--- config.mk ---
export PLATFORM = ihp-sg13g2
export DESIGN_NAME = lif_sweep_scheduler
export DESIGN_NICKNAME = d
export VERILOG_FILES = /design/src/rtl/lif_pkg.sv /design/src/rtl/lif_neuron_update.sv /design/src/rtl/lif_sweep_scheduler.sv
export SDC_FILE = /design/constraint.sdc
export NUM_CORES = 1
export LEC_CHECK = 0
export BUFFER_PORTS_ARGS = -buffer_cell sg13g2_buf_2
export CORE_AREA = 24 24 249 275
export DETAILED_ROUTE_END_ITERATION = 6
export DIE_AREA = 0 0 273 299
export GPL_ROUTABILITY_DRIVEN = 0
export GPL_TIMING_DRIVEN = 0
export PLACE_DENSITY = 0.67
export SLEW_MARGIN = 20
export SYNTH_ARGS = -nofsm -noshare
export SYNTH_HDL_FRONTEND = slang
export SYNTH_HIERARCHICAL = 1
export SYNTH_SLANG_ARGS = --single-unit
--- constraint.sdc ---
create_clock -name clk_i -period 4.2 [get_ports clk_i]
set_clock_uncertainty 0.05 [all_clocks]
set_input_delay 0.42 -clock clk_i [delete_from_list [all_inputs] [get_ports clk_i]]
set_output_delay 0.42 -clock clk_i [all_outputs]
set_load 0.05 [all_outputs]
--- src/rtl/lif_pkg.sv ---
// Shared types and helpers for the LIF sweep scheduler: FSM state encoding,
// index-width derivation and a width-parameterised saturating adder.
package lif_pkg;

    localparam int SAT_MAXW = 32;

    typedef enum logic {
        IDLE  = 1'b0,
        SWEEP = 1'b1
    } state_e;

    function automatic int idx_w(input int n);
        return (n > 1) ? $clog2(n) : 1;
    endfunction

    // Operands must already fit in w bits; the result is clamped to 2^w-1.
    function automatic logic [SAT_MAXW-1:0] sat_add(input logic [SAT_MAXW-1:0] a,
                                                    input logic [SAT_MAXW-1:0] b,
                                                    input int                  w);
        logic [SAT_MAXW:0] sum;
        logic [SAT_MAXW:0] lim;
        sum = {1'b0, a} + {1'b0, b};
        lim = ~({(SAT_MAXW+1){1'b1}} << w);
        return (sum > lim) ? lim[SAT_MAXW-1:0] : sum[SAT_MAXW-1:0];
    endfunction

endpackage

--- src/rtl/lif_neuron_update.sv ---
// Combinational leak/integrate/fire evaluation of one neuron; shared by the
// sweep scheduler and reusable by wider multi-lane variants.
module lif_neuron_update
    import lif_pkg::*;
#(
    parameter int W          = 8,
    parameter int LEAK_SHIFT = 1
) (
    input  logic [W-1:0] acc_i,
    input  logic [W-1:0] mem_i,
    input  logic [W-1:0] thr_i,
    output logic [W-1:0] nxt_o,
    output logic         fire_o
);

    logic [SAT_MAXW-1:0] sum;

    // The clamp keeps sum below 2^W, so comparing the full word equals comparing nxt.
    always_comb begin
        sum    = sat_add(SAT_MAXW'(acc_i), SAT_MAXW'(mem_i >> LEAK_SHIFT), W);
        nxt_o  = sum[W-1:0];
        fire_o = (sum >= SAT_MAXW'(thr_i));
    end

endmodule

--- src/rtl/lif_sweep_scheduler.sv ---
// Time-multiplexed LIF scheduler: buffers input currents per neuron and, on each
// tick, sweeps all neurons through one shared update datapath, emitting spike events.
module lif_sweep_scheduler
    import lif_pkg::*;
#(
    parameter  int N_NEURONS    = 8,
    parameter  int W            = 8,
    parameter  int LEAK_SHIFT   = 1,
    parameter  int THRESH_RESET = 127,
    localparam int IDX_W        = idx_w(N_NEURONS)
) (
    input  logic             clk_i,
    input  logic             rst_i,
    input  logic             tick_i,
    input  logic             cur_valid_i,
    output logic             cur_ready_o,
    input  logic [IDX_W-1:0] cur_idx_i,
    input  logic [W-1:0]     cur_val_i,
    input  logic             cfg_we_i,
    input  logic [IDX_W-1:0] cfg_idx_i,
    input  logic [W-1:0]     cfg_thresh_i,
    output logic             spk_valid_o,
    input  logic             spk_ready_i,
    output logic [IDX_W-1:0] spk_idx_o,
    output logic             busy_o,
    output logic             done_o,
    output logic             overrun_o
);

    localparam logic [IDX_W-1:0] LAST_IDX = IDX_W'(N_NEURONS - 1);

    state_e           state_q;
    logic [IDX_W-1:0] ptr_q;
    logic             spk_valid_q;
    logic [IDX_W-1:0] spk_idx_q;
    logic             busy_q;
    logic             done_q;
    logic             overrun_q;

    logic [W-1:0] mem_q [N_NEURONS];
    logic [W-1:0] acc_q [N_NEURONS];
    logic [W-1:0] thr_q [N_NEURONS];
    logic [W-1:0] mem_d [N_NEURONS];
    logic [W-1:0] acc_d [N_NEURONS];
    logic [W-1:0] thr_d [N_NEURONS];

    logic [W-1:0] nxt;
    logic         fire;
    logic         in_sweep;
    logic         stall;
    logic         eval;
    logic [W:0]   cur_sum;
    logic [W-1:0] cur_sat;

    lif_neuron_update #(
        .W          (W),
        .LEAK_SHIFT (LEAK_SHIFT)
    ) u_upd (
        .acc_i  (acc_q[ptr_q]),
        .mem_i  (mem_q[ptr_q]),
        .thr_i  (thr_q[ptr_q]),
        .nxt_o  (nxt),
        .fire_o (fire)
    );

    // A firing neuron can only be committed if the output register is free or draining now.
    always_comb begin
        in_sweep = (state_q == SWEEP);
        stall    = in_sweep && fire && spk_valid_q && !spk_ready_i;
        eval     = in_sweep && !stall;
        cur_sum  = {1'b0, acc_q[cur_idx_i]} + {1'b0, cur_val_i};
        cur_sat  = cur_sum[W] ? {W{1'b1}} : cur_sum[W-1:0];
    end

    always_comb begin
        for (int i = 0; i < N_NEURONS; i++) begin
            mem_d[i] = mem_q[i];
            acc_d[i] = acc_q[i];
            thr_d[i] = thr_q[i];
            if (eval && (ptr_q == IDX_W'(i))) begin
                mem_d[i] = fire ? '0 : nxt;
                // A write landing on the neuron being evaluated seeds the next timestep.
                acc_d[i] = (cur_valid_i && (cur_idx_i == IDX_W'(i))) ? cur_val_i : '0;
            end else if (cur_valid_i && (cur_idx_i == IDX_W'(i))) begin
                acc_d[i] = cur_sat;
            end
            if (cfg_we_i && (cfg_idx_i == IDX_W'(i))) begin
                thr_d[i] = cfg_thresh_i;
            end
        end
    end

    always_ff @(posedge clk_i) begin
        if (rst_i) begin
            for (int i = 0; i < N_NEURONS; i++) begin
                mem_q[i] <= '0;
                acc_q[i] <= '0;
                thr_q[i] <= W'(THRESH_RESET);
            end
        end else begin
            for (int i = 0; i < N_NEURONS; i++) begin
                mem_q[i] <= mem_d[i];
                acc_q[i] <= acc_d[i];
                thr_q[i] <= thr_d[i];
            end
        end
    end

    always_ff @(posedge clk_i) begin
        if (rst_i) begin
            state_q     <= IDLE;
            ptr_q       <= '0;
            spk_valid_q <= 1'b0;
            spk_idx_q   <= '0;
            busy_q      <= 1'b0;
            done_q      <= 1'b0;
            overrun_q   <= 1'b0;
        end else begin
            done_q    <= 1'b0;
            overrun_q <= 1'b0;
            case (state_q)
                IDLE: begin
                    if (tick_i) begin
                        state_q <= SWEEP;
                        ptr_q   <= '0;
                        busy_q  <= 1'b1;
                    end
                end
                SWEEP: begin
                    if (tick_i) begin
                        overrun_q <= 1'b1;
                    end
                    if (eval) begin
                        if (ptr_q == LAST_IDX) begin
                            state_q <= IDLE;
                            ptr_q   <= '0;
                            busy_q  <= 1'b0;
                            done_q  <= 1'b1;
                        end else begin
                            ptr_q <= ptr_q + 1'b1;
                        end
                    end
                end
                default: begin
                    state_q <= IDLE;
                    busy_q  <= 1'b0;
                end
            endcase
            if (eval && fire) begin
                spk_valid_q <= 1'b1;
                spk_idx_q   <= ptr_q;
            end else if (spk_valid_q && spk_ready_i) begin
                spk_valid_q <= 1'b0;
            end
        end
    end

    assign cur_ready_o = 1'b1;
    assign spk_valid_o = spk_valid_q;
    assign spk_idx_o   = spk_idx_q;
    assign busy_o      = busy_q;
    assign done_o      = done_q;
    assign overrun_o   = overrun_q;

endmodule
[After elaboration in Yosys (flattened, before gate mapping)]
Memories as Yosys holds them, arrays and structs flattened. A register that Yosys moved wholly into a read port is not among the register bits.
Index checks and enable logic that the tools add are counted.
Word-level totals
  ROM bits: 0
  input port bits: 28
  bits in registers: 11
  memories: 3
  word-level logic and storage cells: 244
  bits in writable memories: 192
  latch bits: 0
Cells by class
  div/mod/pow operators: 0
  add/sub/neg operators: 3
  $lt $le $gt $ge: 2
  multipliers: 0
  shifts and indexed selects: 0
  bitwise logic cells: 26
  eq/ne operators: 48
  reduce and logical (&&, ||, !) cells: 64
  mux-type cells: 91
Memory list
  acc_q: depth 8, bits a word 8, read ports 2, clocked after memory_dff 1, write ports 8, line lif_sweep_scheduler.sv:41  | logic [W-1:0] acc_q [N_NEURONS];
  mem_q: depth 8, bits a word 8, read ports 1, clocked after memory_dff 1, write ports 8, line lif_sweep_scheduler.sv:40  | logic [W-1:0] mem_q [N_NEURONS];
  thr_q: depth 8, bits a word 8, read ports 1, clocked after memory_dff 1, write ports 8, line lif_sweep_scheduler.sv:42  | logic [W-1:0] thr_q [N_NEURONS];
Operators by type and width (number)
  $mux 8: 66
  $reduce_and 2->1: 25
  $eq 3x3->1 const B: 12
  $gt 33x8->1 const B: 1
  $ge 32x8->1: 1
  $mux 32: 1
  $logic_and 1x1->1: 30
  $mux 3: 9
  $or 1x1->1: 24
  $eq 3x2->1 const B: 6
  $ne 2x2->1 const B: 9
  $ne 1x1->1 const B: 16
  $mux 1: 12
  $add 8x7->9: 1
  $add 8x8->9: 1
  $eq 3x1->1 const B: 3
  $logic_not 3->1: 3
  $pmux 3 s2: 1
  $ne 2x1->1 const B: 2
  $pmux 1 s2: 2
  $add 3x1->3 const B: 1
  $reduce_and 3->1: 1
  $reduce_or 3->1: 1
  $logic_not 1->1: 2
  3 further kinds: 4

[Longest topological paths before layout]
Gate-level depths: netlist of the first run.
  word-level depth: 13
  depth in mapped cells: 24

[Hierarchy]
Netlist of the first run, hierarchy kept.
By module, submodules not included
  lif_sweep_scheduler: area an instance 21003.0 um^2, cells each 1156, instances 1
  lif_neuron_update: area an instance 1072.3 um^2, cells each 103, instances 1

[Least setup slack after synthesis of the first run]
No wires, ideal clock.
  path kind: flip-flop to flip-flop
  from: register with a tool-made name
  to: memory mem_q[6][6]
  clock period less this slack: 3.632 ns
  cell stages (with the launch flop): 24
  required time: 4.017 ns
  setup time: 0.133 ns
  setup slack: 0.568 ns
  arrival: 3.449 ns
  cell sequence: dfrbpq_1 > buf_1 > buf_1 > buf_1 > mux4_1 > mux2_1 > xnor2_1 > nor2_1 > o21ai_1 > o21ai_1 > mux2_1 > or2_1 > o21ai_1 > nand3_1 > a21oi_1 > nand2_1 > nand2b_1 > nand3_1 > buf_1 > or2_1 > buf_1 > buf_1 > nand3_1 > o21ai_1
RTL lines (line)
  end, declared: lif_sweep_scheduler.sv:40

==> summary.txt, run 1 <==
gr ovfl total: 0
CP max-delay cell: xnor2_1
slew margin rel.: 76.7%
DR pass1 iterations: 5
hold buffer count at cts: 0
DR vias: 11.0k
Max-Cap Viols: 0
largest net degree at the start of global routing: 17
crit share post-route: 95.1%
CTS tree: done
tap cells: 0
Final ANT Viol Nets: 0
Num CTS Buffers: 49
post-route cell area: 25,500 sq um
vias in the first global route: 10.8k
most used cell, CP: buf_1
GRT Overall Usage: 8.68%
maximum vdd drop: 0.00335 V
first-pass GRT wire length: 79,900 um
Tmin final: 3990 ps
Starting Density: 38.8%
post-placement cell area: 23,700 sq um
final setup violation count: 0
Vias/cell: 6.85
R2R depth: 29
status: finished with violations
wire per inst: 34.0 um
# fillers: 3,229
syn avg cell area: 17.4 sq um
die area: 81,600 sq um
HP Class: input pin to register
Synth Cell Area: 21,400 sq um
Worst path max stage delay: 190 ps
Hold Violations, Final: 0
Die Y: 299 um
Crit Path Class: register to register
Achievable Freq: 250 MHz
Core Region: 55,200 sq um
Worst setup EP type: register
crit-path max FO: 8
Critical Path Start Type: register
io pins: 36
clock transition at the registers of the reported paths: 30 ps
DIE WIDTH: 273 um
HPWL after DPL: 42,500 um
pins over their fanout limit: 1
Layout Nets: 1,628
power per cell area: 182 nW/um^2
PortBufs: 23
CP endpoint: mem_q[0][6]
worst r2r dst: mem_q[0][6]
failing checks: fanout limit
Root Buffer: buf_8
clock sinks: 198
Area Growth Syn to Fin: 19.2%
DRC Markers: 0
share of layout cells above drive strength 1: 8.79%
final WL: 54,500 um
maximum clock insertion buffer count: 3
max-slew violations: 0
Synth Warn #: 4
H-Tree Depth: 5
CP required: 4390 ps
Worst-Skew Late Latency: 390 ps
row count: 65
Layout Utilization: 46.3%
Worst-Margin Slew: 585 ps
r2r setup slk: 210 ps
Synth Instances: 1,230
Initial DRC Count: 924
antenna cells: 0
initial antenna violation count: 0
Pleak: 1990 nW
Power Total: 0.00466 W
Arr. time, crit path: 4180 ps
==> worst min path at each step <==
stage,from,end,depth (start not counted)
after detailed placement,mem_q[4][3],mem_q[4][3],2
final,tick_i,overrun_o,2
after CTS,tick_i,overrun_o,2
after floorplan,mem_q[4][1],mem_q[4][1],2
after global routing,tick_i,overrun_o,2
after global placement,mem_q[5][7],mem_q[5][7],2
==> flip-flops by register name, summed over array words and instances, names as in the netlist, named ones only <==
signal,flops
in_sweep,1
ptr_q,3
spk_valid_o,1
spk_idx_o,3
busy_o,1
acc_q,64
overrun_o,1
thr_q,64
done_o,1
mem_q,56
==> critical path: cells and delay by family (launching register included) <==
family                 cells  cell delay, ps
buffers and inverters     11            1490
AND/OR/NAND/NOR            9            1010
multiplexers               3             500
AO/OA/AOI/OAI              5             450
XOR/XNOR                   1             190
flip-flops                 1             170
==> layer usage <==
metal | track usage [%] | vias to the layer above | wire (um)
Metal1 | - | 5251 | -
Metal2 | 21.8 | 5142 | 26600
Metal3 | 13.0 | 572 | 22500
Metal4 | 0.859 | 17 | 5260
Metal5 | 0 | - | 105
==> what timing repair did <==
| action | in CTS | in global routing |
|---|---|---|
| endpoints found under the setup margin | 122 | 112 |
| setup buffers | 5 | 6 |
| pin swaps | 2 | 10 |
| cloned | 0 | 0 |
| resized for setup | 31 | 33 |
==> power by group <==
group | switching [W] | total [W] | internal (W)
clock | 0.000617 | 0.00176 | 0.00114
sequential | 0.0000179 | 0.00255 | 0.00254
combinational | 0.000215 | 0.000348 | 0.000133
total | 0.000850 | 0.00466 | 0.00381
==> stage by stage <==
step | TNS (ps) | setup slack, ps | cells | hold slack, ps
2_1_floorplan | 0 | 616 | 1428 | 222
3_3_place_gp | -30480 | -589 | 1451 | 231
3_5_place_dp | -78040 | -1120 | 1539 | 235
4_1_cts | 0 | 21.7 | 1599 | 170
5_1_grt | -50.6 | -13.7 | 1604 | 127
6_report | 0 | 207 | 1604 | 188
==> area by class of cell <==
class	instances	area, sq um	area share, %
multi-input combinational	883	10400	40.8
sequential	198	9700	38.0
clock buffer	49	1500	5.89
tie	199	1440	5.65
buffer	120	1170	4.59
timing repair buffer	122	1120	4.40
inverter	27	147	0.575
clock inverter	6	32.7	0.128
==> cells in the final DEF, fill, tap and decap left out, types with 2 or more instances in the layout <==
master    instances
and2_1            9
xor2_1            7
nor2_1           83
nand2b_1         22
buf_16           21
or2_2             2
a21o_1            8
xnor2_1          17
nand3_1          80
tiehi           199
nor3_1           47
nand2_1          58
nor3_2            2
buf_4            14
a21oi_1          77
mux2_1           46
nand4_1          13
or2_1            10
nor2b_1          19
or3_1             3
dfrbpq_1        198
buf_8            43
nor2_2            3
mux2_2            3
o21ai_1         201
mux4_1           57
nor4_2            2
buf_1           166
buf_2            47
a221oi_1          7
and3_1           38
inv_1            33
nor4_1           50
a22oi_1          13
Note: power is estimated with default switching activity, not from simulation.
==> run 2, diff against run 1 <==
Settings changed: PLACE_DENSITY 0.67 to 0.63.
==> run 2 against run 1 <==
The flow still finishes with violations (fanout limit). Largest power group unchanged. Fmax is 0.43% higher. Register-to-register slack better by 20 ps. Cell count is 0.25% lower. Sequential cell count stayed put. Critical path depth is 3 lower. Critical endpoint is now mem_q[5][7].
==> summary.txt, run 2 (same netlist as run 1, synthesis figures left out) <==
Tmin final: 3980 ps (-17.2 ps)
io pins: 36 (unchanged)
DRC Markers: 0 (unchanged)
share of layout cells above drive strength 1: 8.69% (-0.10 points)
# fillers: 3,300 (+2.2%)
post-route cell area: 25,500 sq um (-0.17%)
HPWL after DPL: 42,800 um (+0.81%)
Num CTS Buffers: 49 (unchanged)
failing checks: fanout limit
CP required: 4390 ps (about the same)
Achievable Freq: 252 MHz (+0.43%)
HP Start: cfg_thresh_i[6]
final worst slack: 225 ps (+17.2 ps)
CP max-delay cell: mux2_2
Initial DRC Count: 919 (-0.54%)
power per cell area: 182 nW/um^2 (-0.12%)
crit-path max FO: 8 (unchanged)
Die Y: 299 um (unchanged)
Core Region: 55,200 sq um (unchanged)
Crit Path Class: register to register
Worst-Skew Late Latency: 380 ps (about the same)
Final ANT Viol Nets: 0 (unchanged)
largest registers: acc_q: 64 flops, thr_q: 64 flops, mem_q: 56 flops
vias in the first global route: 10.6k (-2.0%)
gr ovfl total: 0 (unchanged)
Clock power frac: 37.6% (about the same)
clock sinks: 198 (unchanged)
antenna cells: 0 (unchanged)
DIE WIDTH: 273 um (unchanged)
GRT Overall Usage: 8.69% (+0.0094 points)
Max-Cap Viols: 0 (unchanged)
HP Class: input pin to register
Switching Power: 0.000837 W (-1.5%)
first-pass GRT wire length: 80,000 um (about the same)
Sequential Area: 9700 sq um (unchanged)
largest net degree at the start of global routing: 17 (unchanged)
DR vias: 10.9k (-0.37%)
Internal Power: 0.00380 W (about the same)
Worst path max stage delay: 220 ps (+30 ps)
Arr. time, crit path: 4160 ps (-20 ps)
most frequent cells in the layout: 201 x o21ai_1, 199 x tiehi, 198 x dfrbpq_1, 164 x buf_1, 82 x nor2_1
worst r2r dst: mem_q[5][7]
most used cell, CP: buf_1
Reg power frac: 55.0% (+0.2 points)
maximum vdd drop: 0.00508 V (+52%)
Layout Nets: 1,624 (-0.25%)
max-slew violations: 0 (unchanged)
post-placement cell area: 23,700 sq um (unchanged)
maximum clock insertion buffer count: 3 (unchanged)
power share of the combinational group: 7.4% (about the same)
tap cells: 0 (unchanged)
final hold slack: 201 ps (+13.6 ps)
CTS tree: done
slew margin rel.: 76.0% (-0.71 points)
Pleak: 1980 nW (-0.62%)
Worst setup EP type: register
switch share: 18.0% (-0.22 points)
H-Tree Depth: 5 (unchanged)
most common cell after layout, fill and taps aside: o21ai_1
Worst-Margin Slew: 603 ps (+17.8 ps)
Hold Violations, Final: 0 (unchanged)
Critical Path Start Type: register
Starting Density: 38.8% (unchanged)
die area: 81,600 sq um (unchanged)
initial antenna violation count: 0 (unchanged)
pins over their fanout limit: 1 (unchanged)
wire per inst: 34.1 um (+0.57%)
CP endpoint: mem_q[5][7]
r2r setup slk: 220 ps (+20 ps)
final WL: 54,600 um (+0.32%)
crit share post-route: 94.7% (-0.41 points)
DR pass1 iterations: 4 (-1)
row count: 65 (unchanged)
status: finished with violations
Vias/cell: 6.84 (-0.12%)
final setup violation count: 0 (unchanged)
R2R depth: 26 (-10%)
PortBufs: 23 (unchanged)
pre-CTS setup slack: -1260 ps (-139 ps)
clock transition at the registers of the reported paths: 30 ps (about the same)
multi-input combinational cell area: 10,400 sq um (about the same)
Area Growth Syn to Fin: 19.0%
Root Buffer: buf_8
run 2: changes by cell type in the layout (fill, tap and decap cells not counted), sizes merged:
cell  previous run  this run
buf            291       287
run 2: what timing repair did:
item	CTS	global route
pin swaps	2	7
hold buffers	0	0
hold endpoints to repair	0	0
endpoints found under the setup margin	126	96
gates resized for setup	31	31
setup buffers	5	3
run 2: cell type report:
class | instances | share of cell area, %
multi-input combinational | 883 | 40.9
sequential | 198 | 38.0
clock buffer | 49 | 5.90
tie | 199 | 5.66
buffer | 119 | 4.61
timing repair buffer | 119 | 4.23
inverter | 27 | 0.576
clock inverter | 6 | 0.128
run 2: stage by stage:
stage / cells / power (W) / utilization (%) / TNS (ps)
2_1_floorplan: 1428 / 0.00280 / - / 0
3_3_place_gp: 1451 / 0.00289 / 41.8 / -29620
3_5_place_dp: 1539 / 0.00291 / 43.0 / -92320
4_1_cts: 1599 / 0.00465 / 46.0 / 0
5_1_grt: 1600 / 0.00477 / 46.2 / -30.0
6_report: 1600 / 0.00464 / 46.2 / 0
run 2: how the worst min path moves through the flow:
stage | endpoint | slack (ps) | depth (start not counted)
floorplan | mem_q[4][1] | 220 | 2
global placement | mem_q[1][7] | 230 | 2
detailed placement | mem_q[0][1] | 240 | 2
CTS | thr_q[6][6] | 170 | 3
global route | thr_q[6][6] | 160 | 3
finish | thr_q[6][6] | 200 | 3
run 2: worst max-delay path: cells and delay by family, from the launching register on:
kind,cells,cell delay (ps)
AOI/OAI and AO/OA,8,1100
muxes,2,380
and+or+nand+nor,6,770
buffers and inverters,9,1220
DFF,1,170
xor gates and xnor gates,1,130
run 2: power by group through the flow:
stage,clock network [W],logic (W),registers [W]
after floorplan,0,0.000233,0.00257
after global placement,0,0.000316,0.00257
after detailed placement,0,0.000335,0.00258
after CTS,0.00175,0.000337,0.00255
after global routing,0.00184,0.000374,0.00255
final,0.00174,0.000346,0.00255
run 2: routing by layer:
metal | vias up | GRT usage, % | wire [um]
Metal1 | 5239 | - | -
Metal5 | - | 0.00852 | 164
Metal2 | 5128 | 21.7 | 26700
Metal3 | 552 | 13.3 | 22800
Metal4 | 22 | 0.582 | 4940
==> run 3, diff against run 2 <==
Settings changed: BUFFER_PORTS_ARGS -buffer_cell sg13g2_buf_2 to default, DONT_BUFFER_PORTS from default to 1, PLACE_DENSITY 0.63 to 0.62.
==> run 3 against run 2 <==
The run still ends with fanout limit unresolved. Non-clock buffer count fell by 22. Global-route usage grew 0.061 points. Cell count down 1.4%. Critical path depth did not move. Die area is the same.
==> summary.txt, run 3 (same netlist as run 1, synthesis figures left out) <==
Sequential Area: 9700 sq um (unchanged)
CP required: 4390 ps (about the same)
Final ANT Viol Nets: 0 (unchanged)
HP Class: input pin to register
Area Growth Syn to Fin: 18.0%
gr ovfl total: 0 (unchanged)
final WL: 54,800 um (+0.32%)
# fillers: 3,302 (+0.061%)
Hold Violations, Final: 0 (unchanged)
Die Y: 299 um (unchanged)
row count: 65 (unchanged)
clock transition at the registers of the reported paths: 30 ps (about the same)
DIE WIDTH: 273 um (unchanged)
Num CTS Buffers: 49 (unchanged)
io pins: 36 (unchanged)
hold buffer count at cts: 0 (unchanged)
die area: 81,600 sq um (unchanged)
largest net degree at the start of global routing: 17 (unchanged)
R2R depth: 26 (unchanged)
GRT Overall Usage: 8.75% (+0.061 points)
HPWL after DPL: 43,100 um (+0.58%)
crit share post-route: 93.5% (-1.2 points)
pins over their fanout limit: 1 (unchanged)
Tmin final: 3930 ps (-49.0 ps)
Layout Nets: 1,602 (-1.4%)
crit-path max FO: 8 (unchanged)
Core Region: 55,200 sq um (unchanged)
maximum clock insertion buffer count: 3 (unchanged)
PortBufs: 0 (-100%)
Final TNS setup: 0 ps (unchanged)
antenna cells: 0 (unchanged)
wire per inst: 34.7 um (+1.7%)
first-pass GRT wire length: 80,400 um (+0.43%)
final worst slack: 274 ps (+49.0 ps)
share of layout cells above drive strength 1: 7.29% (-1.4 points)
DRC Markers: 0 (unchanged)
Root Buffer: buf_8
Worst setup EP type: register
clock sinks: 198 (unchanged)
multi-input combinational cell area: 10,400 sq um (unchanged)
Worst-Skew Late Latency: 390 ps (about the same)
status: finished with violations
Pleak: 2000 nW (+0.73%)
Achievable Freq: 255 MHz (+1.2%)
max-slew violations: 0 (unchanged)
H-Tree Depth: 5 (unchanged)
final setup violation count: 0 (unchanged)
most frequent cells in the layout: 201 x o21ai_1, 199 x tiehi, 198 x dfrbpq_1, 166 x buf_1, 82 x nor2_1
hold path depth: 1 (-2)
power per cell area: 183 nW/um^2 (+0.65%)
vias in the first global route: 10.6k (+0.49%)
Vias/cell: 6.90 (+0.88%)
initial antenna violation count: 0 (unchanged)
maximum vdd drop: 0.00270 V (-47%)
Starting Density: 38.8% (unchanged)
failing checks: fanout limit
DR vias: 10.9k (-0.50%)
Max-Cap Viols: 0 (unchanged)
Arr. time, crit path: 4120 ps (-40 ps)
most common cell after layout, fill and taps aside: o21ai_1
slew margin rel.: 73.8% (-2.1 points)
pre-CTS setup slack: -1090 ps (+163 ps)
Initial DRC Count: 796 (-13%)
RSZ-0062 raised after global routing: no
CTS tree: done
Worst-Margin Slew: 657 ps (+53.8 ps)
tap cells: 0 (unchanged)
Crit Path Class: register to register
Critical Path Start Type: register
largest registers: acc_q: 64 flops, thr_q: 64 flops, mem_q: 56 flops
DR pass1 iterations: 4 (unchanged)
run 3: cell types whose count changed in the layout (fill, tap and decap cells not counted), sizes merged:
cell and change:
buf -22
run 3: timing repair:
item | CTS | global route
gates resized for setup | 24 | 34
setup buffers | 5 | 4
pin swaps | 3 | 7
endpoints found under the setup margin | 122 | 98
run 3: path summary, 6_finish.rpt:
kind	from	to	slack [ps]
worst max-delay path	register	acc_q[7][1]	270
worst min-delay path	tick_i	overrun_o	90
worst max register to register	register	acc_q[7][1]	270
worst min register to register	mem_q[7][3]	mem_q[7][3]	240
run 3: layer usage:
metal / global-route usage, % / vias to the layer above / wire (um)
Metal3: 13.4 / 527 / 23100
Metal2: 21.7 / 5141 / 26900
Metal5: 0 / - / 58
Metal4: 0.697 / 12 / 4830
Metal1: - / 5206 / -
run 3: metrics by stage:
| step | hold WS [ps] | cell area, sq um | instances | util [%] | power (W) |
|---|---|---|---|---|---|
| 6_report | 89.2 | 25300 | 1578 | 45.8 | 0.00463 |
| 5_1_grt | 40.0 | 25300 | 1578 | 45.8 | 0.00474 |
| 4_1_cts | 73.6 | 25200 | 1576 | 45.6 | 0.00463 |
| 3_5_place_dp | 236 | 23500 | 1516 | 42.6 | 0.00290 |
| 3_3_place_gp | 231 | 22900 | 1428 | 41.4 | 0.00288 |
| 2_1_floorplan | 222 | 22900 | 1428 | - | 0.00280 |
run 3: report_power, final:
part	internal (W)	total (W)	switching, W
Clock	0.00114	0.00174	0.000602
Combinational	0.000129	0.000335	0.000207
Sequential	0.00254	0.00256	0.0000204
run 3: area by class of cell:
type / count / share of cell area (%)
Multi-Input combinational cell: 883 / 41.2
Sequential cell: 198 / 38.4
Clock buffer: 49 / 5.95
Tie cell: 199 / 5.71
Buffer: 119 / 4.64
Timing Repair Buffer: 97 / 3.37
Inverter: 27 / 0.581
Clock inverter: 6 / 0.129
run 3: worst max-delay path, cell delays in order (launching register included):
cell      delay [ps]
dfrbpq_1         170
buf_1             80
buf_1            130
buf_8            130
buf_2            120
buf_4            160
mux4_1           170
mux2_2           210
xnor2_1          200
and3_1           190
nor4_2            40
a221oi_1         200
a221oi_1         120
a221oi_1         200
o21ai_1          120
a21oi_1          110
a21oi_2           70
nand2_2           80
nand2b_1         110
nand3_1          260
or2_1            180
buf_1            120
buf_2            150
buf_2            160
nor3_1           130
a21oi_1           60
o21ai_1           40
